The PDK used here is IHP SG13G2 with a modified .lib file: the timing, capacitance and power values were changed, while the .lef, .gds and wire RC files are unchanged. All results below are for the modified .lib, and differ from what the original PDK gives.

File: config.mk
export PLATFORM = ihp-sg13g2
export DESIGN_NAME = imem_loader
export DESIGN_NICKNAME = d
export VERILOG_FILES = /design/src/rtl/imem_loader_pkg.sv /design/src/rtl/imem_loader_packer.sv /design/src/rtl/imem_loader.sv
export SDC_FILE = /design/constraint.sdc
export NUM_CORES = 1
export LEC_CHECK = 0
export BUFFER_PORTS_ARGS = -buffer_cell sg13g2_buf_2
export CAP_MARGIN = 20
export CORE_MARGIN = 22
export CORE_UTILIZATION = 40
export DETAILED_ROUTE_END_ITERATION = 10
export GPL_ROUTABILITY_DRIVEN = 1
export LIB_FILES = /design/modified/sg13g2_stdcell_typ_1p20V_25C.lib
export PLACE_DENSITY = 0.63
export SLEW_MARGIN = 20
export SYNTH_ARGS = -nofsm -noshare
export SYNTH_HDL_FRONTEND = slang
export SYNTH_SLANG_ARGS = --single-unit
export TNS_END_PERCENT = 30
File: constraint.sdc
create_clock -name clk -period 1.2 [get_ports clk]
set_input_delay 0.12 -clock clk [delete_from_list [all_inputs] [get_ports clk]]
set_output_delay 0.12 -clock clk [all_outputs]
set_load 0.01 [all_outputs]
File: src/rtl/imem_loader_pkg.sv
// Shared types and constants for the boot-time instruction-memory loader.
// Holds the loader FSM state encoding, bytes-per-word and the count width.
package imem_loader_pkg;

    typedef enum logic [2:0] {
        S_IDLE,
        S_COUNT_HI,
        S_COUNT_LO,
        S_DATA,
        S_WRITE,
        S_CHECK,
        S_DONE,
        S_ERROR
    } state_e;

    localparam int unsigned BYTES_PER_WORD = 4;
    localparam int unsigned COUNT_W        = 16;

endpackage

File: src/rtl/imem_loader_packer.sv
// byte_word_packer: shifts bytes MSB-first into a 32-bit word.
// Ports: clk, reset (async active-low), clear, shift_en, byte_in[7:0];
//        word[31:0], last_byte (next shift completes the word), word_full.
module byte_word_packer
    import imem_loader_pkg::*;
(
    input  logic        clk,
    input  logic        reset,
    input  logic        clear,
    input  logic        shift_en,
    input  logic [7:0]  byte_in,
    output logic [31:0] word,
    output logic        last_byte,
    output logic        word_full
);

    localparam int unsigned CNT_W = $clog2(BYTES_PER_WORD);
    localparam logic [CNT_W-1:0] CNT_LAST = CNT_W'(BYTES_PER_WORD - 1);

    logic [31:0]      word_q, word_d;
    logic [CNT_W-1:0] cnt_q, cnt_d;
    logic             full_q, full_d;

    always_comb begin
        word_d = word_q;
        cnt_d  = cnt_q;
        full_d = full_q;
        if (clear) begin
            word_d = '0;
            cnt_d  = '0;
            full_d = 1'b0;
        end else if (shift_en) begin
            word_d = {word_q[23:0], byte_in};
            cnt_d  = cnt_q + CNT_W'(1);
            full_d = (cnt_q == CNT_LAST);
        end
    end

    always_ff @(posedge clk or negedge reset) begin
        if (!reset) begin
            word_q <= '0;
            cnt_q  <= '0;
            full_q <= 1'b0;
        end else begin
            word_q <= word_d;
            cnt_q  <= cnt_d;
            full_q <= full_d;
        end
    end

    assign word      = word_q;
    assign last_byte = (cnt_q == CNT_LAST);
    assign word_full = full_q;

endmodule

File: src/rtl/imem_loader.sv
// imem_loader: streams a counted byte image into instruction memory and
// releases cpu_enable only after a complete (optionally checksummed) load.
// Ports: clk, reset (async active-low), start, rx_data/rx_valid/rx_ready,
//        imem_we/imem_addr/imem_wdata, cpu_enable, busy, done, err.
// Build option: define IMEM_LOADER_CHECKSUM_EN to require a trailing
// 8-bit sum-of-data-bytes CHECK byte.
module imem_loader
    import imem_loader_pkg::*;
#(
    parameter int unsigned ADDR_W = 8
)(
    input  logic        clk,
    input  logic        reset,
    input  logic        start,
    input  logic [7:0]  rx_data,
    input  logic        rx_valid,
    output logic        rx_ready,
    output logic        imem_we,
    output logic [31:0] imem_addr,
    output logic [31:0] imem_wdata,
    output logic        cpu_enable,
    output logic        busy,
    output logic        done,
    output logic        err
);

    // Capacity compared one bit wider so 2^ADDR_W itself is legal.
    localparam logic [COUNT_W:0] CAP = (COUNT_W+1)'(1) << ADDR_W;

`ifdef IMEM_LOADER_CHECKSUM_EN
    localparam state_e S_LAST = S_CHECK;
`else
    localparam state_e S_LAST = S_DONE;
`endif

    state_e             state_q, state_d;
    logic [7:0]         cnt_hi_q, cnt_hi_d;
    logic [COUNT_W-1:0] left_q, left_d;
    logic [ADDR_W-1:0]  idx_q, idx_d;
`ifdef IMEM_LOADER_CHECKSUM_EN
    logic [7:0]         sum_q, sum_d;
`endif

    logic               accept;
    logic [COUNT_W-1:0] n_w;
    logic               pk_clear;
    logic               pk_shift;
    logic               pk_last;
    logic               pk_full;
    logic [31:0]        pk_word;

    assign rx_ready = (state_q == S_COUNT_HI) || (state_q == S_COUNT_LO)
                   || (state_q == S_DATA) || (state_q == S_CHECK);
    assign accept   = rx_valid & rx_ready;
    assign n_w      = {cnt_hi_q, rx_data};
    assign pk_shift = accept && (state_q == S_DATA);

    always_comb begin
        state_d  = state_q;
        cnt_hi_d = cnt_hi_q;
        left_d   = left_q;
        idx_d    = idx_q;
        pk_clear = 1'b0;
`ifdef IMEM_LOADER_CHECKSUM_EN
        sum_d    = sum_q;
`endif
        unique case (state_q)
            S_IDLE, S_DONE, S_ERROR: begin
                if (start) begin
                    state_d  = S_COUNT_HI;
                    left_d   = '0;
                    idx_d    = '0;
                    pk_clear = 1'b1;
`ifdef IMEM_LOADER_CHECKSUM_EN
                    sum_d    = '0;
`endif
                end
            end
            S_COUNT_HI: begin
                if (accept) begin
                    cnt_hi_d = rx_data;
                    state_d  = S_COUNT_LO;
                end
            end
            S_COUNT_LO: begin
                if (accept) begin
                    left_d = n_w;
                    if ({1'b0, n_w} > CAP)
                        state_d = S_ERROR;
                    else if (n_w == '0)
                        state_d = S_LAST;
                    else
                        state_d = S_DATA;
                end
            end
            S_DATA: begin
                if (accept) begin
`ifdef IMEM_LOADER_CHECKSUM_EN
                    sum_d = sum_q + rx_data;
`endif
                    if (pk_last)
                        state_d = S_WRITE;
                end
            end
            S_WRITE: begin
                // Packer is cleared as the word leaves; its value is
                // still on imem_wdata during this cycle.
                pk_clear = 1'b1;
                idx_d    = idx_q + ADDR_W'(1);
                left_d   = left_q - COUNT_W'(1);
                state_d  = (left_q == COUNT_W'(1)) ? S_LAST : S_DATA;
            end
            S_CHECK: begin
`ifdef IMEM_LOADER_CHECKSUM_EN
                if (accept)
                    state_d = (rx_data == sum_q) ? S_DONE : S_ERROR;
`else
                state_d = S_ERROR;
`endif
            end
            default: state_d = S_IDLE;
        endcase
    end

    always_ff @(posedge clk or negedge reset) begin
        if (!reset) begin
            state_q  <= S_IDLE;
            cnt_hi_q <= '0;
            left_q   <= '0;
            idx_q    <= '0;
`ifdef IMEM_LOADER_CHECKSUM_EN
            sum_q    <= '0;
`endif
        end else begin
            state_q  <= state_d;
            cnt_hi_q <= cnt_hi_d;
            left_q   <= left_d;
            idx_q    <= idx_d;
`ifdef IMEM_LOADER_CHECKSUM_EN
            sum_q    <= sum_d;
`endif
        end
    end

    byte_word_packer u_packer (
        .clk       (clk),
        .reset     (reset),
        .clear     (pk_clear),
        .shift_en  (pk_shift),
        .byte_in   (rx_data),
        .word      (pk_word),
        .last_byte (pk_last),
        .word_full (pk_full)
    );

    assign imem_we    = (state_q == S_WRITE) & pk_full;
    assign imem_addr  = {{(30-ADDR_W){1'b0}}, idx_q, 2'b00};
    assign imem_wdata = pk_word;
    assign busy       = !((state_q == S_IDLE) || (state_q == S_DONE)
                       || (state_q == S_ERROR));
    assign done       = (state_q == S_DONE);
    assign cpu_enable = (state_q == S_DONE);
    assign err        = (state_q == S_ERROR);

endmodule
File: ihp-sg13g2_excerpts/config.mk
# Excerpt of ihp-sg13g2/config.mk
# A value set with ?= is a default, which the design's own settings replace.
export DONT_USE_CELLS += \
sg13g2_lgcp_1 \
sg13g2_sighold \
sg13g2_slgcp_1 \
sg13g2_dfrbp_2
export IO_PLACER_V ?= Metal2
export IO_PLACER_H ?= Metal3
export CORE_MARGIN ?= 17.5
export PLACE_DENSITY ?= 0.65
export MIN_ROUTING_LAYER    ?= Metal2
export MAX_ROUTING_LAYER    ?= Metal5
File: ihp-sg13g2_excerpts/tech.lef
# Excerpt of ihp-sg13g2/lef/sg13g2_tech.lef
LAYER Metal1
  TYPE ROUTING ;
  DIRECTION HORIZONTAL ;
  PITCH 0.42 ;
  WIDTH 0.16 ;
END Metal1
LAYER Metal2
  TYPE ROUTING ;
  DIRECTION VERTICAL ;
  PITCH 0.48 ;
  WIDTH 0.20 ;
END Metal2
LAYER Metal3
  TYPE ROUTING ;
  DIRECTION HORIZONTAL ;
  PITCH 0.42 ;
  WIDTH 0.20 ;
END Metal3
LAYER Metal4
  TYPE ROUTING ;
  DIRECTION VERTICAL ;
  PITCH 0.48 ;
  WIDTH 0.20 ;
END Metal4
LAYER Metal5
  TYPE ROUTING ;
  DIRECTION HORIZONTAL ;
  PITCH 0.42 ;
  WIDTH 0.20 ;
END Metal5
# Excerpt of ihp-sg13g2/lef/sg13g2_stdcell.lef
SITE CoreSite
  CLASS CORE ;
  SIZE 0.48 BY 3.78 ;
END CoreSite
File: ihp-sg13g2_excerpts/setRC.tcl
# Excerpt of ihp-sg13g2/setRC.tcl
# kohm/um and pF/um, for estimates until the routed wires are extracted.
set_layer_rc -layer Metal2 -resistance 2.53519E-03 -capacitance 1.69121E-04
set_layer_rc -layer Metal3 -resistance 1.54329E-03 -capacitance 1.82832E-04
set_layer_rc -layer Metal4 -resistance 6.31424E-04 -capacitance 1.66454E-04
set_layer_rc -layer Metal5 -resistance 6.84051E-04 -capacitance 8.57431E-05
set_wire_rc -signal -resistance 2.07259E-03 -capacitance 1.73072E-04
set_wire_rc -clock -resistance 2.48603E-03 -capacitance 1.44812E-04
File: ihp-sg13g2_excerpts/modified/cells.lib
/* Modified .lib (not the original IHP SG13G2 values) */
/* Excerpt of the modified library that the flow read. It holds, for a selection of cell families,
   the type with the most total area after synthesis (run 1). It also covers part of the worst setup
   path after layout (run 1). Some of that path's arcs have their delay table, with only the index
   points near the path's slews and loads. Further tables are examples, with their first few index
   points only. Other cells, attributes and tables are omitted. */
/* /design/modified/sg13g2_stdcell_typ_1p20V_25C.lib (modified) */
library (sg13g2_stdcell_typ_1p20V_25C) {
  delay_model : table_lookup;
  capacitive_load_unit (1,pf);
  leakage_power_unit : "1pW";
  time_unit : "1ns";
  voltage_unit : "1V";
  nom_voltage : 1.2;
  power_lut_template (POWER_7x7ds1) {
    variable_1 : input_transition_time;
    variable_2 : total_output_net_capacitance;
  }
  lu_table_template (TIMING_DELAY_7x7ds1) {
    variable_1 : input_net_transition;
    variable_2 : total_output_net_capacitance;
  }
  power_lut_template (passive_POWER_7x1ds1) {
    variable_1 : input_transition_time;
  }
  cell (sg13g2_a22oi_1) {
    area : 10.8486;
    cell_leakage_power : 112.481;
    pin (Y) {
      direction : "output";
      function : "!((A1*A2)+(B1*B2))";
      timing () {
        related_pin : "A1";
        timing_sense : negative_unate;
        timing_type : combinational;
        cell_rise (TIMING_DELAY_7x7ds1) {
          index_1 ("0.0186, 0.0966, 0.174");
          index_2 ("0.001, 0.0234, 0.039");
          values ( \
            "0.043801, 0.150295, 0.22335", \
            "0.0664427, 0.177273, 0.25063", \
            "0.0799069, 0.199729, 0.273742" \
          );
        }
      }
    }
    pin (A1) {
      direction : "input";
      capacitance : 0.00400366;
    }
    pin (A2) {
      direction : "input";
      capacitance : 0.00399344;
    }
    pin (B1) {
      direction : "input";
      capacitance : 0.00391885;
    }
    pin (B2) {
      direction : "input";
      capacitance : 0.00388985;
    }
  }
  cell (sg13g2_and2_1) {
    area : 9.072;
    cell_leakage_power : 172.013;
    pin (X) {
      direction : "output";
      function : "(A*B)";
      timing () {
        related_pin : "B";
        timing_sense : positive_unate;
        timing_type : combinational;
        cell_rise (TIMING_DELAY_7x7ds1) {
          index_1 ("0.174, 0.3294, 0.6408");
          index_2 ("0.001, 0.0234, 0.039");
          values ( \
            "0.0688016, 0.108466, 0.13294", \
            "0.0858278, 0.126906, 0.151336", \
            "0.109141, 0.154552, 0.178721" \
          );
        }
      }
    }
    pin (A) {
      direction : "input";
      capacitance : 0.00371214;
    }
    pin (B) {
      direction : "input";
      capacitance : 0.00370274;
    }
  }
  cell (sg13g2_buf_1) {
    area : 7.2576;
    cell_leakage_power : 113.627;
    pin (X) {
      direction : "output";
      function : "A";
      timing () {
        related_pin : "A";
        timing_sense : positive_unate;
        timing_type : combinational;
        cell_fall (TIMING_DELAY_7x7ds1) {
          index_1 ("0.0186, 0.0966, 0.174");
          index_2 ("0.039, 0.0648, 0.108");
          values ( \
            "0.0999418, 0.140118, 0.207302", \
            "0.123959, 0.164167, 0.23136", \
            "0.138965, 0.17928, 0.246446" \
          );
        }
      }
    }
    pin (A) {
      direction : "input";
      capacitance : 0.00301031;
    }
  }
  cell (sg13g2_buf_2) {
    area : 9.072;
    pin (X) {
      direction : "output";
      function : "A";
      timing () {
        related_pin : "A";
        timing_sense : positive_unate;
        timing_type : combinational;
        cell_rise (TIMING_DELAY_7x7ds1) {
          index_1 ("0.0186, 0.0966, 0.174");
          index_2 ("0.001, 0.0468");
          values ( \
            "0.0392478, 0.0883414", \
            "0.0654559, 0.115306", \
            "0.0824131, 0.1333" \
          );
        }
      }
    }
    pin (A) {
      direction : "input";
      capacitance : 0.00348362;
    }
  }
  cell (sg13g2_dfrbpq_1) {
    area : 48.9888;
    cell_leakage_power : 612.619;
    pin (Q) {
      direction : "output";
      function : "IQ";
      timing () {
        related_pin : "CLK";
        timing_sense : non_unate;
        timing_type : rising_edge;
        cell_fall (TIMING_DELAY_7x7ds1) {
          index_1 ("0.0186, 0.0966");
          index_2 ("0.001, 0.0234");
          values ( \
            "0.103371, 0.140109", \
            "0.128569, 0.165392" \
          );
        }
      }
    }
    pin (CLK) {
      direction : "input";
      capacitance : 0.00357289;
      internal_power () {
        rise_power (passive_POWER_7x1ds1) {
          index_1 ("0.0186, 0.0966, 0.174");
          values ( \
            "0.00651761, 0.00628969, 0.00630527" \
          );
        }
      }
    }
    pin (D) {
      direction : "input";
      capacitance : 0.00183131;
    }
    pin (RESET_B) {
      direction : "input";
      capacitance : 0.00656179;
    }
    ff (IQ,IQN) {
      clear : "RESET_B'";
      clocked_on : "CLK";
      next_state : "D";
    }
  }
  cell (sg13g2_inv_1) {
    area : 5.4432;
    cell_leakage_power : 59.223;
    pin (Y) {
      direction : "output";
      function : "!(A)";
      timing () {
        related_pin : "A";
        timing_sense : negative_unate;
        timing_type : combinational;
        cell_rise (TIMING_DELAY_7x7ds1) {
          index_1 ("0.0186, 0.0966, 0.174");
          index_2 ("0.001, 0.0234, 0.039");
          values ( \
            "0.0148066, 0.0611258, 0.0922586", \
            "0.02868, 0.0917129, 0.124086", \
            "0.0356107, 0.115942, 0.152091" \
          );
        }
      }
    }
    pin (A) {
      direction : "input";
      capacitance : 0.00418648;
    }
  }
  cell (sg13g2_mux2_1) {
    area : 18.144;
    cell_leakage_power : 275.9;
    pin (X) {
      direction : "output";
      function : "(!S*A0)+(S*A1)";
      timing () {
        related_pin : "A0";
        timing_sense : positive_unate;
        timing_type : combinational;
        cell_rise (TIMING_DELAY_7x7ds1) {
          index_1 ("0.0186, 0.0966");
          index_2 ("0.001, 0.0234, 0.039");
          values ( \
            "0.0427694, 0.0810001, 0.105031", \
            "0.0619949, 0.100406, 0.124489" \
          );
        }
      }
    }
    pin (A0) {
      direction : "input";
      capacitance : 0.00275274;
    }
    pin (A1) {
      direction : "input";
      capacitance : 0.00285576;
    }
    pin (S) {
      direction : "input";
      capacitance : 0.00499981;
    }
  }
  cell (sg13g2_nand2b_1) {
    area : 9.072;
    pin (Y) {
      direction : "output";
      function : "!(!A_N*B)";
      timing () {
        related_pin : "A_N";
        timing_sense : positive_unate;
        timing_type : combinational;
        cell_fall (TIMING_DELAY_7x7ds1) {
          index_1 ("0.0966, 0.174");
          index_2 ("0.001, 0.0234, 0.039");
          values ( \
            "0.0749379, 0.151275, 0.202019", \
            "0.0907236, 0.167295, 0.218041" \
          );
        }
      }
    }
    pin (A_N) {
      direction : "input";
      capacitance : 0.00244398;
    }
    pin (B) {
      direction : "input";
      capacitance : 0.00329765;
    }
  }
  cell (sg13g2_nand3_1) {
    area : 9.072;
    cell_leakage_power : 54.9264;
    pin (Y) {
      direction : "output";
      function : "!(A*B*C)";
      internal_power () {
        related_pin : "C";
        rise_power (POWER_7x7ds1) {
          index_1 ("0.0186, 0.0966, 0.174");
          index_2 ("0.001, 0.0234, 0.039");
          values ( \
            "0.00211882, 0.00212955, 0.00209386", \
            "0.00192754, 0.00203343, 0.00202821", \
            "0.0019815, 0.00198262, 0.00201125" \
          );
        }
      }
    }
    pin (A) {
      direction : "input";
      capacitance : 0.00313895;
    }
    pin (B) {
      direction : "input";
      capacitance : 0.00328034;
    }
    pin (C) {
      direction : "input";
      capacitance : 0.0032473;
    }
  }
  cell (sg13g2_nor2_1) {
    area : 7.2576;
    cell_leakage_power : 57.2172;
    pin (Y) {
      direction : "output";
      function : "!(A+B)";
      timing () {
        related_pin : "B";
        timing_sense : negative_unate;
        timing_type : combinational;
        cell_rise (TIMING_DELAY_7x7ds1) {
          index_1 ("0.0966, 0.174");
          index_2 ("0.0234, 0.039, 0.0648");
          values ( \
            "0.128008, 0.18483, 0.27856", \
            "0.148963, 0.206595, 0.30028" \
          );
        }
      }
    }
    pin (A) {
      direction : "input";
      capacitance : 0.00407451;
    }
    pin (B) {
      direction : "input";
      capacitance : 0.00391154;
    }
  }
  cell (sg13g2_o21ai_1) {
    area : 9.072;
    cell_leakage_power : 102.578;
    pin (Y) {
      direction : "output";
      function : "!((A1+A2)*B1)";
      timing () {
        related_pin : "A1";
        timing_sense : negative_unate;
        timing_type : combinational;
        cell_rise (TIMING_DELAY_7x7ds1) {
          index_1 ("0.0186, 0.0966, 0.174");
          index_2 ("0.001, 0.0234");
          values ( \
            "0.0401049, 0.134176", \
            "0.057209, 0.153619", \
            "0.0683304, 0.170259" \
          );
        }
      }
      internal_power () {
        related_pin : "B1";
        rise_power (POWER_7x7ds1) {
          index_1 ("0.0186, 0.0966, 0.174");
          index_2 ("0.001, 0.0234, 0.039");
          values ( \
            "0.00105295, 0.00137225, 0.00136751", \
            "0.00095759, 0.0012255, 0.00124973", \
            "0.00104978, 0.00113556, 0.00122034" \
          );
        }
      }
    }
    pin (A1) {
      direction : "input";
      capacitance : 0.00360756;
    }
    pin (A2) {
      direction : "input";
      capacitance : 0.00357444;
    }
    pin (B1) {
      direction : "input";
      capacitance : 0.0034343;
    }
  }
  cell (sg13g2_or4_1) {
    area : 14.5152;
    cell_leakage_power : 106.734;
    pin (X) {
      direction : "output";
      function : "(A+B+C+D)";
      timing () {
        related_pin : "A";
        timing_sense : positive_unate;
        timing_type : combinational;
        cell_rise (TIMING_DELAY_7x7ds1) {
          index_1 ("0.0186, 0.0966, 0.174");
          index_2 ("0.001, 0.0234, 0.039");
          values ( \
            "0.05404, 0.109753, 0.145101", \
            "0.088504, 0.144094, 0.179454", \
            "0.112319, 0.168898, 0.204129" \
          );
        }
      }
    }
    pin (A) {
      direction : "input";
      capacitance : 0.00320893;
    }
    pin (B) {
      direction : "input";
      capacitance : 0.00309647;
    }
    pin (C) {
      direction : "input";
      capacitance : 0.00305584;
    }
    pin (D) {
      direction : "input";
      capacitance : 0.00295404;
    }
  }
  cell (sg13g2_tielo) {
    area : 7.2576;
    cell_leakage_power : 53.2202;
    pin (L_LO) {
      direction : "output";
      function : "0";
    }
  }
  cell (sg13g2_xnor2_1) {
    area : 14.5152;
    cell_leakage_power : 120.756;
    pin (Y) {
      direction : "output";
      function : "!(A^B)";
      timing () {
        related_pin : "A";
        timing_sense : non_unate;
        timing_type : combinational;
        cell_rise (TIMING_DELAY_7x7ds1) {
          index_1 ("0.0186, 0.0966, 0.174");
          index_2 ("0.001, 0.0234, 0.039");
          values ( \
            "0.0375333, 0.128626, 0.190679", \
            "0.0565371, 0.150822, 0.213127", \
            "0.0683426, 0.169993, 0.232836" \
          );
        }
      }
    }
    pin (A) {
      direction : "input";
      capacitance : 0.00854512;
    }
    pin (B) {
      direction : "input";
      capacitance : 0.00773423;
    }
  }
}
Results with the modified .lib:
=== Cells and area after synthesis (run 1), for the excerpt's cell types ===
{| class="wikitable"
|+ Instances and area
! cell type !! number !! total area (sq um)
|-
| dfrbpq_1 || 70 || 3429.2
|-
| o21ai_1 || 67 || 607.8
|-
| nand3_1 || 37 || 335.7
|-
| buf_1 || 28 || 203.2
|-
| inv_1 || 31 || 168.7
|-
| nor2_1 || 23 || 166.9
|-
| mux2_1 || 9 || 163.3
|-
| a22oi_1 || 13 || 141.0
|-
| buf_2 || 11 || 99.8
|-
| and2_1 || 8 || 72.6
|-
| xnor2_1 || 4 || 58.1
|-
| or4_1 || 2 || 29.0
|-
| nand2b_1 || 1 || 9.1
|-
| tielo || 1 || 7.3
|-
| types not in the excerpt (22) || 89 || 1074.1
|-
| total || 394 || 6565.8
|}

=== Cell delays on the worst setup path of the routed design (run 1) ===
Loads are pin plus wire capacitance. Wire resistance can move a delay away from a plain table lookup.

* Path kind: reg-to-output
* Launch clock arrival: 0.2524 ns

{| class="wikitable"
|+ Arc by arc
! cell type !! timing arc !! edges !! input wire delay (ns) !! input transition (ns) !! fanout !! output load (pF) !! cell delay (ns)
|-
| dfrbpq_1 || CLK -> Q || rise -> fall || 0.0000 || 0.0227 || 5 || 0.0216 || 0.1384
|-
| buf_1 || A -> X || fall -> fall || 0.0002 || 0.0495 || 8 || 0.0489 || 0.1246
|-
| nand2b_1 || A_N -> Y || fall -> fall || 0.0006 || 0.1090 || 4 || 0.0212 || 0.1462
|-
| nor2_1 || B -> Y || fall -> rise || 0.0002 || 0.1072 || 6 || 0.0336 || 0.1680
|-
| and2_1 || B -> X || rise -> rise || 0.0004 || 0.1816 || 1 || 0.0080 || 0.0820
|-
| buf_2 || A -> X || rise -> rise || 0.0001 || 0.0265 || 1 || 0.0135 || 0.0553
|}

* Arrival time: 0.9685 ns
* Data required time: 1.0800 ns
* Path slack: 0.1115 ns

Results with the modified .lib:
==> flow_summary.html, run 1 <==
<table>
<tr><th>Metric</th><th>Value</th></tr>
<tr><th colspan="2">Synthesis</th></tr>
<tr><td>Post-synth cell types</td><td>36</td></tr>
<tr><td>Cell count after synthesis</td><td>394</td></tr>
<tr><td>Seq/Total Area, Yosys</td><td>52.2%</td></tr>
<tr><td>Synth top area share</td><td>52.2%</td></tr>
<tr><td>Ranking of synthesized cells by area</td><td>sg13g2_dfrbpq_1, sg13g2_o21ai_1, sg13g2_nand3_1</td></tr>
<tr><td>Yosys warnings</td><td>1</td></tr>
<tr><td>Post-synthesis register bit count</td><td>70</td></tr>
<tr><td>Most common flop cell mapped by yosys</td><td>sg13g2_dfrbpq_1</td></tr>
<tr><td>Cell accounting for the most synthesized area</td><td>sg13g2_dfrbpq_1</td></tr>
<tr><td>Area of the mapped netlist</td><td>6570 um^2</td></tr>
<tr><td>Avg Cell Area, Syn</td><td>16.7 um^2</td></tr>
<tr><th colspan="2">Critical path</th></tr>
<tr><td>Slowest library cell on the worst path</td><td>sg13g2_nor2_1</td></tr>
<tr><td>Highest cell delay on the worst timing path</td><td>roughly 0.17 ns</td></tr>
<tr><td>Setup slack of the worst register-to-register path</td><td>about 0.18 ns</td></tr>
<tr><td>Worst path bufs/invs</td><td>2</td></tr>
<tr><td>Critical path type</td><td>register to primary output</td></tr>
<tr><td>Arrival time worst endpoint</td><td>0.97 ns</td></tr>
<tr><td>Highest fanout seen on the critical path</td><td>8</td></tr>
<tr><td>Type of destination of the critical path</td><td>primary output</td></tr>
<tr><td>Crit-path cells</td><td>buf_1 &gt; nand2b_1 &gt; nor2_1 &gt; and2_1 &gt; buf_2</td></tr>
<tr><td>Crit path required time</td><td>approximately 1.1 ns</td></tr>
<tr><td>Critical path's top delay family</td><td>simple AND/OR/NAND/NOR gates</td></tr>
<tr><td>Setup crit start kind</td><td>register</td></tr>
<tr><th colspan="2">Clock tree</th></tr>
<tr><td>CTS tree</td><td>built</td></tr>
<tr><td>Clock-pin transition on the worst setup and hold timing paths</td><td>0.02 ns</td></tr>
<tr><td>Post-CTS setup repair buffer count</td><td>0</td></tr>
<tr><td># hold bufs at CTS</td><td>0</td></tr>
<tr><td>Number of H-tree levels</td><td>4</td></tr>
<tr><td>Clock latency of the later-clocked register in the worst-skew pair</td><td>0.25 ns</td></tr>
<tr><td>Max Buffers Root-to-Sink</td><td>2</td></tr>
<tr><td>Num CTS Buffers</td><td>17</td></tr>
<tr><td>Sink Count</td><td>70</td></tr>
<tr><td>Clock root buffer</td><td>sg13g2_buf_4</td></tr>
<tr><td>Resize count post-CTS</td><td>0</td></tr>
<tr><th colspan="2">Power</th></tr>
<tr><td>Internal cell power</td><td>0.00451 W</td></tr>
<tr><td>Switching share of power</td><td>41.2%</td></tr>
<tr><td>Static leakage</td><td>523 nW</td></tr>
<tr><td>Part of the power in combinational logic</td><td>34.5%</td></tr>
<tr><td>Peak VDD IR</td><td>13.0 mV</td></tr>
<tr><td>Reg power frac</td><td>40.8%</td></tr>
<tr><td>Switch Pwr</td><td>0.00316 W</td></tr>
<tr><td>Share of total power in the clock network</td><td>24.7%</td></tr>
<tr><td>Power per cell area</td><td>between 1000 and 1500 nW/um^2</td></tr>
<tr><th colspan="2">Drt</th></tr>
<tr><td>Metal3 routed wirelength</td><td>slightly above 6 mm</td></tr>
<tr><td>Detailed Routing Iterations Pass 1</td><td>4</td></tr>
<tr><td>Vias after detailed routing</td><td>3,041</td></tr>
<tr><td>DRC violations left</td><td>0</td></tr>
<tr><td>Average detailed-routed wire length per instance</td><td>~27 um</td></tr>
<tr><td>Post-detailed-route count of antenna-violating nets</td><td>0</td></tr>
<tr><td>Vias per std cell</td><td>just over 6</td></tr>
<tr><td>Drt total wl</td><td>13.5 mm</td></tr>
<tr><td>Iter 0 DRT Violations</td><td>155</td></tr>
<tr><td>Uppermost layer routed</td><td>Metal4</td></tr>
<tr><td>Routed length on Metal2</td><td>7.19 mm</td></tr>
<tr><td>DR WL Metal4</td><td>approximately 130 um</td></tr>
<tr><th colspan="2">Placed design</th></tr>
<tr><td>Final weighted congestion of routability-driven global placement</td><td>0.542</td></tr>
<tr><td>Number of buffers inserted by port buffering</td><td>57</td></tr>
<tr><td>HPWL Detailed</td><td>approximately 11 mm</td></tr>
<tr><td>Placement Cell Area</td><td>7050 um^2</td></tr>
<tr><th colspan="2">Floorplan</th></tr>
<tr><td>Tap cell count</td><td>0</td></tr>
<tr><td>Horizontal die dimension</td><td>172 um</td></tr>
<tr><td>Num ports</td><td>82</td></tr>
<tr><td>Placement row count</td><td>33</td></tr>
<tr><td>Core Area</td><td>15,900 um^2</td></tr>
<tr><td>Die Area</td><td>around 30,000 um^2</td></tr>
<tr><td>Starting density of the core</td><td>41.2%</td></tr>
<tr><td>Chip height</td><td>172 um</td></tr>
<tr><th colspan="2">Global route</th></tr>
<tr><td>Maximum number of pins on one net before global-route repair</td><td>17</td></tr>
<tr><td>Global router's overall resource usage</td><td>6.22%</td></tr>
<tr><td>Vias in the first global route</td><td>3,079</td></tr>
<tr><td>Initial antenna violation count</td><td>0</td></tr>
<tr><td>Global-route wire length before repair</td><td>20.6 mm</td></tr>
<tr><td>Global route overflow</td><td>0</td></tr>
<tr><th colspan="2">STA</th></tr>
<tr><td>Max Clk Rate</td><td>919 MHz</td></tr>
<tr><td>Fraction of the cycle the final worst path needs</td><td>around 90%</td></tr>
<tr><td>Setup repair after global routing missed its margin</td><td>no</td></tr>
<tr><td>Final TNS setup</td><td>0 ns</td></tr>
<tr><td>Setup Viol. Count Final</td><td>0</td></tr>
<tr><td>Number of max-fanout violations in the final report</td><td>1</td></tr>
<tr><td>Final hold vios</td><td>0</td></tr>
<tr><td>Final max-slew violation count</td><td>0</td></tr>
<tr><td>Transition time of the tightest slew-check pin</td><td>0.226 ns</td></tr>
<tr><td>Worst slew margin relative to its limit</td><td>about nine tenths</td></tr>
<tr><td>Worst Clk Skew</td><td>between 0.003 and 0.004 ns</td></tr>
<tr><td>Post-route minimum period</td><td>~1.1 ns</td></tr>
<tr><th colspan="2">Cells and area</th></tr>
<tr><td>Final standard cell area without fillers</td><td>7530 um^2</td></tr>
<tr><td>Synth-to-Final Area Change</td><td>14.7%</td></tr>
<tr><td>Share of cells above drive strength 1</td><td>18.9%</td></tr>
<tr><td>Antenna cells</td><td>0</td></tr>
<tr><td>Final core occ</td><td>between 40% and 50%</td></tr>
<tr><td>Final-stage net count</td><td>501</td></tr>
<tr><th colspan="2">Run</th></tr>
<tr><td>Max-Cap Viols</td><td>0</td></tr>
<tr><th colspan="2">Outcome</th></tr>
<tr><td>Failing checks</td><td>fanout limit</td></tr>
<tr><td>Run status</td><td>finished, violations left</td></tr>
<tr><th colspan="2">Worst hold path</th></tr>
<tr><td>Min-delay worst type</td><td>input port to register</td></tr>
</table>
## cell usage after synthesis, drive strengths merged, types with 3 or more instances
library cell and count:
mux2 9, nand3 37, a22oi 13, nor2b 3, nor4 8, o21ai 67
a21o 11, nand2 10, nand4 4, buf 48, nand3b 3, inv 31
xnor2 4, nor3 15, dfrbpq 70, a21oi 15, and2 9, nor2 25
## metal layers
layer | up-vias | track usage, %
Metal1 | 1580 | -
Metal2 | 1421 | 15.5
Metal3 | 40 | 10.0
Metal5 | - | 0
Metal4 | 0 | 0
## cells by family after synthesis
group	after synthesis	synth area share, %
compound gates	107	15.9
xor+xnor	6	1.33
buf+inv	79	10.5
flops	70	52.2
mux	9	2.49
other cells	1	0.111
simple gates	122	17.4
## metrics by stage
stage | total power, W | std cells | setup slack, ns | hold slack (ns)
6_report | 0.00767 | 497 | 0.112 | 0.0139
5_1_grt | 0.00815 | 497 | 0.0446 | 0.00163
4_1_cts | 0.00769 | 497 | 0.0982 | 0.00324
3_5_place_dp | 0.00576 | 470 | 0.196 | 0.187
3_3_place_gp | 0.00568 | 470 | 0.246 | 0.184
2_1_floorplan | 0.00501 | 417 | 0.477 | 0.174
## worst register-to-register path, stage by stage (launching register included)
cell and delay (ns):
sg13g2_dfrbpq_1 0.14, sg13g2_buf_1 0.12, sg13g2_nand2b_1 0.15, sg13g2_nor2_1 0.17, sg13g2_and2_1 0.08, sg13g2_buf_1 0.13, sg13g2_a22oi_1 0.09, sg13g2_o21ai_1 0.06
## cell type report
type	count	area [um^2]
Timing Repair Buffer	101	838
Fill cell	962	8400
Sequential cell	70	3430
Clock buffer	27	483
Tie cell	24	174
Multi-Input combinational cell	244	2440
Inverter	31	169
## path summary, 6_finish.rpt
path,depth (start not counted),to,startpoint
setup / recovery,5,imem_we,state_q[1]
hold / removal,3,u_packer.word[7],rx_data[7]
setup reg to reg,7,left_q[9],state_q[1]
hold reg to reg,2,u_packer.word[30],u_packer.word[30]
max in group asynchronous,3,idx_q[3],reset
min in group asynchronous,1,cnt_hi_q[1],reset
## state kept, by name (all words and copies together) (netlist names)
signal and flops:
left_q 16, cnt_hi_q 8, u_packer.word 32, u_packer.word_full 1, u_packer.cnt_q 2, idx_q 8, state_q 3
## power by group through the flow
stage	clock network, W	logic (W)	registers (W)
5_1_grt	0.00201	0.00293	0.00320
2_1_floorplan	0	0.00195	0.00306
4_1_cts	0.00192	0.00264	0.00313
3_3_place_gp	0	0.00256	0.00313
6_report	0.00190	0.00264	0.00313
3_5_place_dp	0	0.00262	0.00313
## placed cells by master (no fill, tap or decap), drive strengths merged
cell    netlist  routed
o21ai        67      67
or2           1       1
nand4         4       4
inv          31      31
dfrbpq       70      70
mux2          9       9
xnor2         4       4
xor2          2       2
nor3         15      15
and2          9       9
a21o         11      11
buf          48     128
a21oi        15      15
a22oi        13      13
nor2         25      25
nor2b         3       3
tielo         1      24
nand2b        2       2
nand2        10      10
nand3b        3       3
or3           2       2
a221oi        1       1
and4          1       1
or4           2       2
nand3        37      37
nor4          8       8
(Power assumes the default switching activity.)
==> inputs of run 2 (changes only) <==
--- a/config.mk
+++ b/config.mk
@@ -13,6 +13,7 @@
 export GPL_ROUTABILITY_DRIVEN = 1
 export LIB_FILES = /design/modified/sg13g2_stdcell_typ_1p20V_25C.lib
 export PLACE_DENSITY = 0.63
+export RECOVER_POWER = 25
 export SLEW_MARGIN = 20
 export SYNTH_ARGS = -nofsm -noshare
 export SYNTH_HDL_FRONTEND = slang
Results with the modified .lib:
==> flow_summary.html, run 2 (synthesis results as in run 1) <==
<table>
<tr><th>Metric</th><th>Value</th></tr>
<tr><th colspan="2">STA</th></tr>
<tr><td>Post-route minimum period</td><td>1.09 ns (-0.00000200 ns)</td></tr>
<tr><td>Final hold vios</td><td>0 (unchanged)</td></tr>
<tr><td>Worst slew margin relative to its limit</td><td>91.0% (unchanged)</td></tr>
<tr><td>Setup Viol. Count Final</td><td>0 (unchanged)</td></tr>
<tr><td>Worst Clk Skew</td><td>0.00366 ns (unchanged)</td></tr>
<tr><td>Transition time of the tightest slew-check pin</td><td>0.226 ns (-0.000000238 ns)</td></tr>
<tr><td>Final TNS setup</td><td>0 ns (unchanged)</td></tr>
<tr><td>Max Clk Rate</td><td>919 MHz (about the same)</td></tr>
<tr><td>Setup repair after global routing missed its margin</td><td>no</td></tr>
<tr><td>Fraction of the cycle the final worst path needs</td><td>90.7% (about the same)</td></tr>
<tr><td>Final max-slew violation count</td><td>0 (unchanged)</td></tr>
<tr><td>Number of max-fanout violations in the final report</td><td>1 (unchanged)</td></tr>
<tr><td>Slack of the critical path</td><td>0.112 ns (+0.00000200 ns)</td></tr>
<tr><th colspan="2">Clock tree</th></tr>
<tr><td>Sink Count</td><td>70 (unchanged)</td></tr>
<tr><td># hold bufs at CTS</td><td>0 (unchanged)</td></tr>
<tr><td>Max Buffers Root-to-Sink</td><td>2 (unchanged)</td></tr>
<tr><td>Num CTS Buffers</td><td>17 (unchanged)</td></tr>
<tr><td>Number of H-tree levels</td><td>4 (unchanged)</td></tr>
<tr><td>Post-CTS setup repair buffer count</td><td>0 (unchanged)</td></tr>
<tr><td>Clock latency of the later-clocked register in the worst-skew pair</td><td>0.25 ns (about the same)</td></tr>
<tr><td>Clock root buffer</td><td>sg13g2_buf_4</td></tr>
<tr><td>Clock-pin transition on the worst setup and hold timing paths</td><td>0.02 ns (about the same)</td></tr>
<tr><td>CTS tree</td><td>built</td></tr>
<tr><td>Resize count post-CTS</td><td>0 (unchanged)</td></tr>
<tr><th colspan="2">Run</th></tr>
<tr><td>Max-Cap Viols</td><td>0 (unchanged)</td></tr>
<tr><th colspan="2">Floorplan</th></tr>
<tr><td>Starting density of the core</td><td>41.2% (unchanged)</td></tr>
<tr><td>Horizontal die dimension</td><td>172 um (unchanged)</td></tr>
<tr><td>Placement row count</td><td>33 (unchanged)</td></tr>
<tr><td>Chip height</td><td>172 um (unchanged)</td></tr>
<tr><td>Tap cell count</td><td>0 (unchanged)</td></tr>
<tr><td>Die Area</td><td>29,600 um^2 (unchanged)</td></tr>
<tr><td>Num ports</td><td>82 (unchanged)</td></tr>
<tr><td>Core Area</td><td>15,900 um^2 (unchanged)</td></tr>
<tr><th colspan="2">Power</th></tr>
<tr><td>Switch Pwr</td><td>0.00316 W (about the same)</td></tr>
<tr><td>Power per cell area</td><td>1020 nW/um^2 (about the same)</td></tr>
<tr><td>Static leakage</td><td>523 nW (about the same)</td></tr>
<tr><td>Peak VDD IR</td><td>13.0 mV (about the same)</td></tr>
<tr><td>Part of the power in combinational logic</td><td>34.5% (about the same)</td></tr>
<tr><td>Share of total power in the clock network</td><td>24.7% (about the same)</td></tr>
<tr><td>Internal cell power</td><td>0.00451 W (about the same)</td></tr>
<tr><td>Reg power frac</td><td>40.8% (about the same)</td></tr>
<tr><td>Switching share of power</td><td>41.2% (about the same)</td></tr>
<tr><th colspan="2">Drt</th></tr>
<tr><td>Detailed Routing Iterations Pass 1</td><td>4 (unchanged)</td></tr>
<tr><td>Post-detailed-route count of antenna-violating nets</td><td>0 (unchanged)</td></tr>
<tr><td>DRC violations left</td><td>0 (unchanged)</td></tr>
<tr><td>Drt total wl</td><td>13.5 mm (about the same)</td></tr>
<tr><td>Iter 0 DRT Violations</td><td>168 (+8.4%)</td></tr>
<tr><td>Vias per std cell</td><td>6.12 (unchanged)</td></tr>
<tr><td>Vias after detailed routing</td><td>3,041 (unchanged)</td></tr>
<tr><td>Average detailed-routed wire length per instance</td><td>27.2 um (about the same)</td></tr>
<tr><th colspan="2">Cells and area</th></tr>
<tr><td>Final-stage net count</td><td>501 (unchanged)</td></tr>
<tr><td>Antenna cells</td><td>0 (unchanged)</td></tr>
<tr><td>Synth-to-Final Area Change</td><td>14.7% (about the same)</td></tr>
<tr><td>Max reg flops</td><td>32 (unchanged)</td></tr>
<tr><td>Share of cells above drive strength 1</td><td>18.7% (-0.20 points)</td></tr>
<tr><td>Most common library cell in the layout ignoring fill and taps</td><td>sg13g2_dfrbpq_1</td></tr>
<tr><td>Highest-count cells in the layout ignoring fill and taps</td><td>sg13g2_dfrbpq_1, sg13g2_o21ai_1, sg13g2_buf_2, sg13g2_buf_1, sg13g2_nand3_1</td></tr>
<tr><td>Count of filler cells inserted in the layout</td><td>963 (+0.10%)</td></tr>
<tr><th colspan="2">Critical path</th></tr>
<tr><td>Critical path's top delay family</td><td>simple AND/OR/NAND/NOR gates</td></tr>
<tr><td>Worst path bufs/invs</td><td>2 (unchanged)</td></tr>
<tr><td>Depth of the worst register-to-register path</td><td>7 (unchanged)</td></tr>
<tr><td>Type of destination of the critical path</td><td>primary output</td></tr>
<tr><td>Crit-path cells</td><td>buf_1 &gt; nand2b_1 &gt; nor2_1 &gt; and2_1 &gt; buf_2</td></tr>
<tr><td>Slowest library cell on the worst path</td><td>sg13g2_nor2_1</td></tr>
<tr><td>Setup crit start kind</td><td>register</td></tr>
<tr><td>Critical path type</td><td>register to primary output</td></tr>
<tr><td>WP depth</td><td>5 (unchanged)</td></tr>
<tr><td>Arrival time worst endpoint</td><td>0.97 ns (about the same)</td></tr>
<tr><td>Highest cell delay on the worst timing path</td><td>0.17 ns (about the same)</td></tr>
<tr><td>Highest fanout seen on the critical path</td><td>8 (unchanged)</td></tr>
<tr><td>Crit path required time</td><td>1.08 ns (about the same)</td></tr>
<tr><th colspan="2">Global route</th></tr>
<tr><td>Global route overflow</td><td>0 (unchanged)</td></tr>
<tr><td>Maximum number of pins on one net before global-route repair</td><td>17 (unchanged)</td></tr>
<tr><td>Vias in the first global route</td><td>3,079 (unchanged)</td></tr>
<tr><td>Initial antenna violation count</td><td>0 (unchanged)</td></tr>
<tr><td>Global-route wire length before repair</td><td>20.6 mm (unchanged)</td></tr>
<tr><td>Global router's overall resource usage</td><td>6.22% (unchanged)</td></tr>
<tr><th colspan="2">Outcome</th></tr>
<tr><td>Failing checks</td><td>fanout limit</td></tr>
<tr><td>Run status</td><td>finished, violations left</td></tr>
<tr><th colspan="2">Placed design</th></tr>
<tr><td>Worst slack, placed</td><td>0.196 ns (unchanged)</td></tr>
<tr><td>Final weighted congestion of routability-driven global placement</td><td>0.542 (unchanged)</td></tr>
<tr><td>Number of buffers inserted by port buffering</td><td>57 (unchanged)</td></tr>
<tr><td>HPWL Detailed</td><td>10.6 mm (unchanged)</td></tr>
<tr><th colspan="2">Worst hold path</th></tr>
<tr><td>Number of stages on the worst hold path</td><td>3 (unchanged)</td></tr>
<tr><td>Min-delay worst type</td><td>input port to register</td></tr>
</table>
==> run 2: power by group through the flow <==
stage	sequential, W	combinational, W	clock, W
global route	0.00320	0.00293	0.00201
finish	0.00313	0.00264	0.00190
detailed placement	0.00313	0.00262	0
global placement	0.00313	0.00256	0
CTS	0.00313	0.00264	0.00192
floorplan	0.00306	0.00195	0
==> run 2: final timing paths <==
kind	from	end	slack (ns)
min	rx_data[7]	u_packer.word[7]	0.01
max in group asynchronous	reset	idx_q[3]	0.72
min in group asynchronous	reset	cnt_hi_q[1]	0.09
max reg2reg	state_q[1]	left_q[9]	0.18
max	state_q[1]	imem_we	0.11
min reg2reg	u_packer.word[30]	u_packer.word[30]	0.19
==> run 2: area by class of cell <==
cell class	instances	area, um^2	share of cell area [%]
timing repair buffer	101	836	11.1
inverter	31	169	2.24
clock buffer	27	483	6.41
multi-input combinational	244	2440	32.4
tie	24	174	2.31
sequential	70	3430	45.5
==> run 2: per-stage QoR <==
stage          power (W)  hold slack (ns)  area [um^2]  instances  utilization, %
6_report         0.00767           0.0140         7530        497            47.3
5_1_grt          0.00815          0.00163         7530        497            47.3
4_1_cts          0.00769          0.00324         7530        497            47.3
3_5_place_dp     0.00576            0.187         7050        470            44.3
3_3_place_gp     0.00568            0.184         7050        470            44.3
2_1_floorplan    0.00501            0.174         6730        417               -
==> run 2: tightest hold or removal path, stage by stage <==
cell and delay, ns:
sg13g2_buf_2 0.07, sg13g2_inv_1 0.03, sg13g2_o21ai_1 0.03
==> run 2: routing by layer <==
layer   share of wire (%)  global-route usage, %  vias to the layer above  wire, um
Metal1                  -                      -                     1580         -
Metal2                 53                   15.5                     1421      7190
Metal3                 46                   10.0                       40      6200
Metal4               0.95                      0                        0       129
Metal5                  0                      0                        -         0
==> inputs of run 3 (changes only) <==
--- a/config.mk
+++ b/config.mk
@@ -5,14 +5,15 @@
 export SDC_FILE = /design/constraint.sdc
 export NUM_CORES = 1
 export LEC_CHECK = 0
-export BUFFER_PORTS_ARGS = -buffer_cell sg13g2_buf_2
 export CAP_MARGIN = 20
 export CORE_MARGIN = 22
 export CORE_UTILIZATION = 40
+export CTS_CLUSTER_DIAMETER = 120
 export DETAILED_ROUTE_END_ITERATION = 10
+export DONT_BUFFER_PORTS = 1
 export GPL_ROUTABILITY_DRIVEN = 1
 export LIB_FILES = /design/modified/sg13g2_stdcell_typ_1p20V_25C.lib
-export PLACE_DENSITY = 0.63
+export PLACE_DENSITY = 0.57
 export RECOVER_POWER = 25
 export SLEW_MARGIN = 20
 export SYNTH_ARGS = -nofsm -noshare
Results with the modified .lib:
==> flow_summary.html, run 3 (synthesis results as in run 1) <==
<table>
<tr><th>Metric</th><th>Value</th></tr>
<tr><th colspan="2">Outcome</th></tr>
<tr><td>Run status</td><td>finished, violations left</td></tr>
<tr><td>Failing checks</td><td>hold timing, fanout limit</td></tr>
<tr><th colspan="2">Global route</th></tr>
<tr><td>Global router's overall resource usage</td><td>6.33% (+0.11 points)</td></tr>
<tr><td>Global route overflow</td><td>0 (unchanged)</td></tr>
<tr><td>Maximum number of pins on one net before global-route repair</td><td>57 (+40)</td></tr>
<tr><td>Initial antenna violation count</td><td>0 (unchanged)</td></tr>
<tr><td>Vias in the first global route</td><td>2,931 (-4.8%)</td></tr>
<tr><td>Global-route wire length before repair</td><td>20.3 mm (-1.3%)</td></tr>
<tr><th colspan="2">Worst hold path</th></tr>
<tr><td>Min-delay worst type</td><td>input port to asynchronous set/reset pin</td></tr>
<tr><th colspan="2">Floorplan</th></tr>
<tr><td>Num ports</td><td>82 (unchanged)</td></tr>
<tr><td>Starting density of the core</td><td>41.2% (unchanged)</td></tr>
<tr><td>Placement row count</td><td>33 (unchanged)</td></tr>
<tr><td>Core Area</td><td>15,900 um^2 (unchanged)</td></tr>
<tr><td>Chip height</td><td>172 um (unchanged)</td></tr>
<tr><td>Horizontal die dimension</td><td>172 um (unchanged)</td></tr>
<tr><td>Tap cell count</td><td>0 (unchanged)</td></tr>
<tr><td>Die Area</td><td>29,600 um^2 (unchanged)</td></tr>
<tr><th colspan="2">Drt</th></tr>
<tr><td>DRC violations left</td><td>0 (unchanged)</td></tr>
<tr><td>Iter 0 DRT Violations</td><td>156 (-7.1%)</td></tr>
<tr><td>Post-detailed-route count of antenna-violating nets</td><td>0 (unchanged)</td></tr>
<tr><td>Vias after detailed routing</td><td>2,854 (-6.1%)</td></tr>
<tr><td>Metal3 routed wirelength</td><td>6.00 mm (-3.2%)</td></tr>
<tr><td>Vias per std cell</td><td>6.40 (+4.6%)</td></tr>
<tr><td>Average detailed-routed wire length per instance</td><td>30.2 um (+11%)</td></tr>
<tr><td>Detailed Routing Iterations Pass 1</td><td>6 (+2)</td></tr>
<tr><td>DR WL Metal4</td><td>368 um (+190%)</td></tr>
<tr><td>Drt total wl</td><td>13.5 mm (-0.47%)</td></tr>
<tr><td>Routed length on Metal2</td><td>7.09 mm (-1.4%)</td></tr>
<tr><th colspan="2">Clock tree</th></tr>
<tr><td>Clock-pin transition on the worst setup and hold timing paths</td><td>0.03 ns (about the same)</td></tr>
<tr><td>Sink Count</td><td>70 (unchanged)</td></tr>
<tr><td>CTS tree</td><td>built</td></tr>
<tr><td>Number of H-tree levels</td><td>4 (unchanged)</td></tr>
<tr><td>Post-CTS setup repair buffer count</td><td>0 (unchanged)</td></tr>
<tr><td># hold bufs at CTS</td><td>12 (+12)</td></tr>
<tr><td>Clock root buffer</td><td>sg13g2_buf_4</td></tr>
<tr><td>Max Buffers Root-to-Sink</td><td>2 (unchanged)</td></tr>
<tr><td>Clock latency of the later-clocked register in the worst-skew pair</td><td>0.26 ns (about the same)</td></tr>
<tr><td>Resize count post-CTS</td><td>0 (unchanged)</td></tr>
<tr><td>Num CTS Buffers</td><td>17 (unchanged)</td></tr>
<tr><th colspan="2">Power</th></tr>
<tr><td>Power per cell area</td><td>1020 nW/um^2 (+0.30%)</td></tr>
<tr><td>Static leakage</td><td>540 nW (+3.3%)</td></tr>
<tr><td>Peak VDD IR</td><td>12.1 mV (-6.7%)</td></tr>
<tr><th colspan="2">Cells and area</th></tr>
<tr><td>Final core occ</td><td>45.2% (-2.1 points)</td></tr>
<tr><td>Share of cells above drive strength 1</td><td>9.42% (-9.3 points)</td></tr>
<tr><td>Synth-to-Final Area Change</td><td>9.70%</td></tr>
<tr><td>Count of filler cells inserted in the layout</td><td>969 (+0.62%)</td></tr>
<tr><td>Max reg flops</td><td>32 (unchanged)</td></tr>
<tr><td>Antenna cells</td><td>0 (unchanged)</td></tr>
<tr><td>Most common library cell in the layout ignoring fill and taps</td><td>sg13g2_dfrbpq_1</td></tr>
<tr><td>Final-stage net count</td><td>450 (-10%)</td></tr>
<tr><td>Highest-count cells in the layout ignoring fill and taps</td><td>sg13g2_dfrbpq_1, sg13g2_o21ai_1, sg13g2_nand3_1, sg13g2_inv_1, sg13g2_buf_1</td></tr>
<tr><th colspan="2">STA</th></tr>
<tr><td>Worst slack on hold paths</td><td>-0.0497 ns (-0.0637 ns)</td></tr>
<tr><td>Setup Viol. Count Final</td><td>0 (unchanged)</td></tr>
<tr><td>Setup repair after global routing missed its margin</td><td>no</td></tr>
<tr><td>Final max-slew violation count</td><td>0 (unchanged)</td></tr>
<tr><td>Number of max-fanout violations in the final report</td><td>1 (unchanged)</td></tr>
<tr><td>Final hold vios</td><td>49 (+49)</td></tr>
<tr><td>Worst Clk Skew</td><td>0.00433 ns (+0.000673 ns)</td></tr>
<tr><td>Final TNS setup</td><td>0 ns (unchanged)</td></tr>
<tr><td>Worst slew margin relative to its limit</td><td>90.9% (-0.092 points)</td></tr>
<tr><td>Fraction of the cycle the final worst path needs</td><td>85.4% (-5.3 points)</td></tr>
<tr><td>Max Clk Rate</td><td>976 MHz (+6.2%)</td></tr>
<tr><td>Transition time of the tightest slew-check pin</td><td>0.228 ns (+0.00230 ns)</td></tr>
<tr><td>Post-route minimum period</td><td>1.02 ns (-0.0636 ns)</td></tr>
<tr><th colspan="2">Critical path</th></tr>
<tr><td>Crit-path cells</td><td>buf_1 &gt; nand2b_1 &gt; nor2_1 &gt; and2_1</td></tr>
<tr><td>Type of destination of the critical path</td><td>primary output</td></tr>
<tr><td>Highest cell delay on the worst timing path</td><td>0.17 ns (about the same)</td></tr>
<tr><td>Highest fanout seen on the critical path</td><td>8 (unchanged)</td></tr>
<tr><td>Arrival time worst endpoint</td><td>0.90 ns (-0.07 ns)</td></tr>
<tr><td>Critical path's top delay family</td><td>simple AND/OR/NAND/NOR gates</td></tr>
<tr><td>Critical path type</td><td>register to primary output</td></tr>
<tr><td>Slowest library cell on the worst path</td><td>sg13g2_nor2_1</td></tr>
<tr><td>Worst path bufs/invs</td><td>1 (-1)</td></tr>
<tr><td>Setup crit start kind</td><td>register</td></tr>
<tr><td>Crit path required time</td><td>1.08 ns (about the same)</td></tr>
<tr><th colspan="2">Run</th></tr>
<tr><td>Max-Cap Viols</td><td>0 (unchanged)</td></tr>
<tr><th colspan="2">Placed design</th></tr>
<tr><td>HPWL Detailed</td><td>9.49 mm (-11%)</td></tr>
<tr><td>Final weighted congestion of routability-driven global placement</td><td>0.517 (-4.6%)</td></tr>
<tr><td>Number of buffers inserted by port buffering</td><td>0 (-100%)</td></tr>
</table>
## run 3: cell count changes in the layout (fill, tap and decap cells not counted), sizes merged
cell	delta
dlygate4sd3	+15
buf	-66
## run 3: metal layers
layer,part of all wire (%),vias to the layer above,global-route usage (%)
Metal4,2.7,0,0
Metal2,53,1325,16.0
Metal3,45,50,10.0
Metal1,-,1479,-
Metal5,0,-,0
## run 3: cell type report
cell class | count | area (um^2) | area share, %
Multi-Input combinational cell | 244 | 2440 | 33.9
Timing Repair Buffer | 50 | 510 | 7.08
Tie cell | 24 | 174 | 2.42
Clock buffer | 27 | 483 | 6.70
Sequential cell | 70 | 3430 | 47.6
Inverter | 31 | 169 | 2.34
## run 3: power by group
group          switching (W)  total, W  internal, W
registers           0.000690   0.00328      0.00259
logic                0.00154   0.00219     0.000650
clock network       0.000796   0.00189      0.00109
total                0.00303   0.00736      0.00433
## run 3: through the flow
step	setup slack (ns)	power (W)	cells	instance area, um^2
6_report	0.175	0.00736	446	7200
5_1_grt	0.103	0.00784	446	7200
4_1_cts	0.160	0.00739	441	7140
3_5_place_dp	0.226	0.00542	402	6460
3_3_place_gp	0.279	0.00538	402	6460
2_1_floorplan	0.477	0.00501	417	6730
## run 3: worst paths after layout
kind,cells after the start,end,from,slack (ns)
hold reg to reg,2,left_q[7],left_q[7],0.19
hold / removal,0,left_q[9],reset,-0.05
max in group asynchronous,2,left_q[2],reset,0.77
min in group clk,3,state_q[2],start,0.01
setup / recovery,4,imem_we,state_q[1],0.18
setup reg to reg,7,left_q[9],state_q[1],0.21
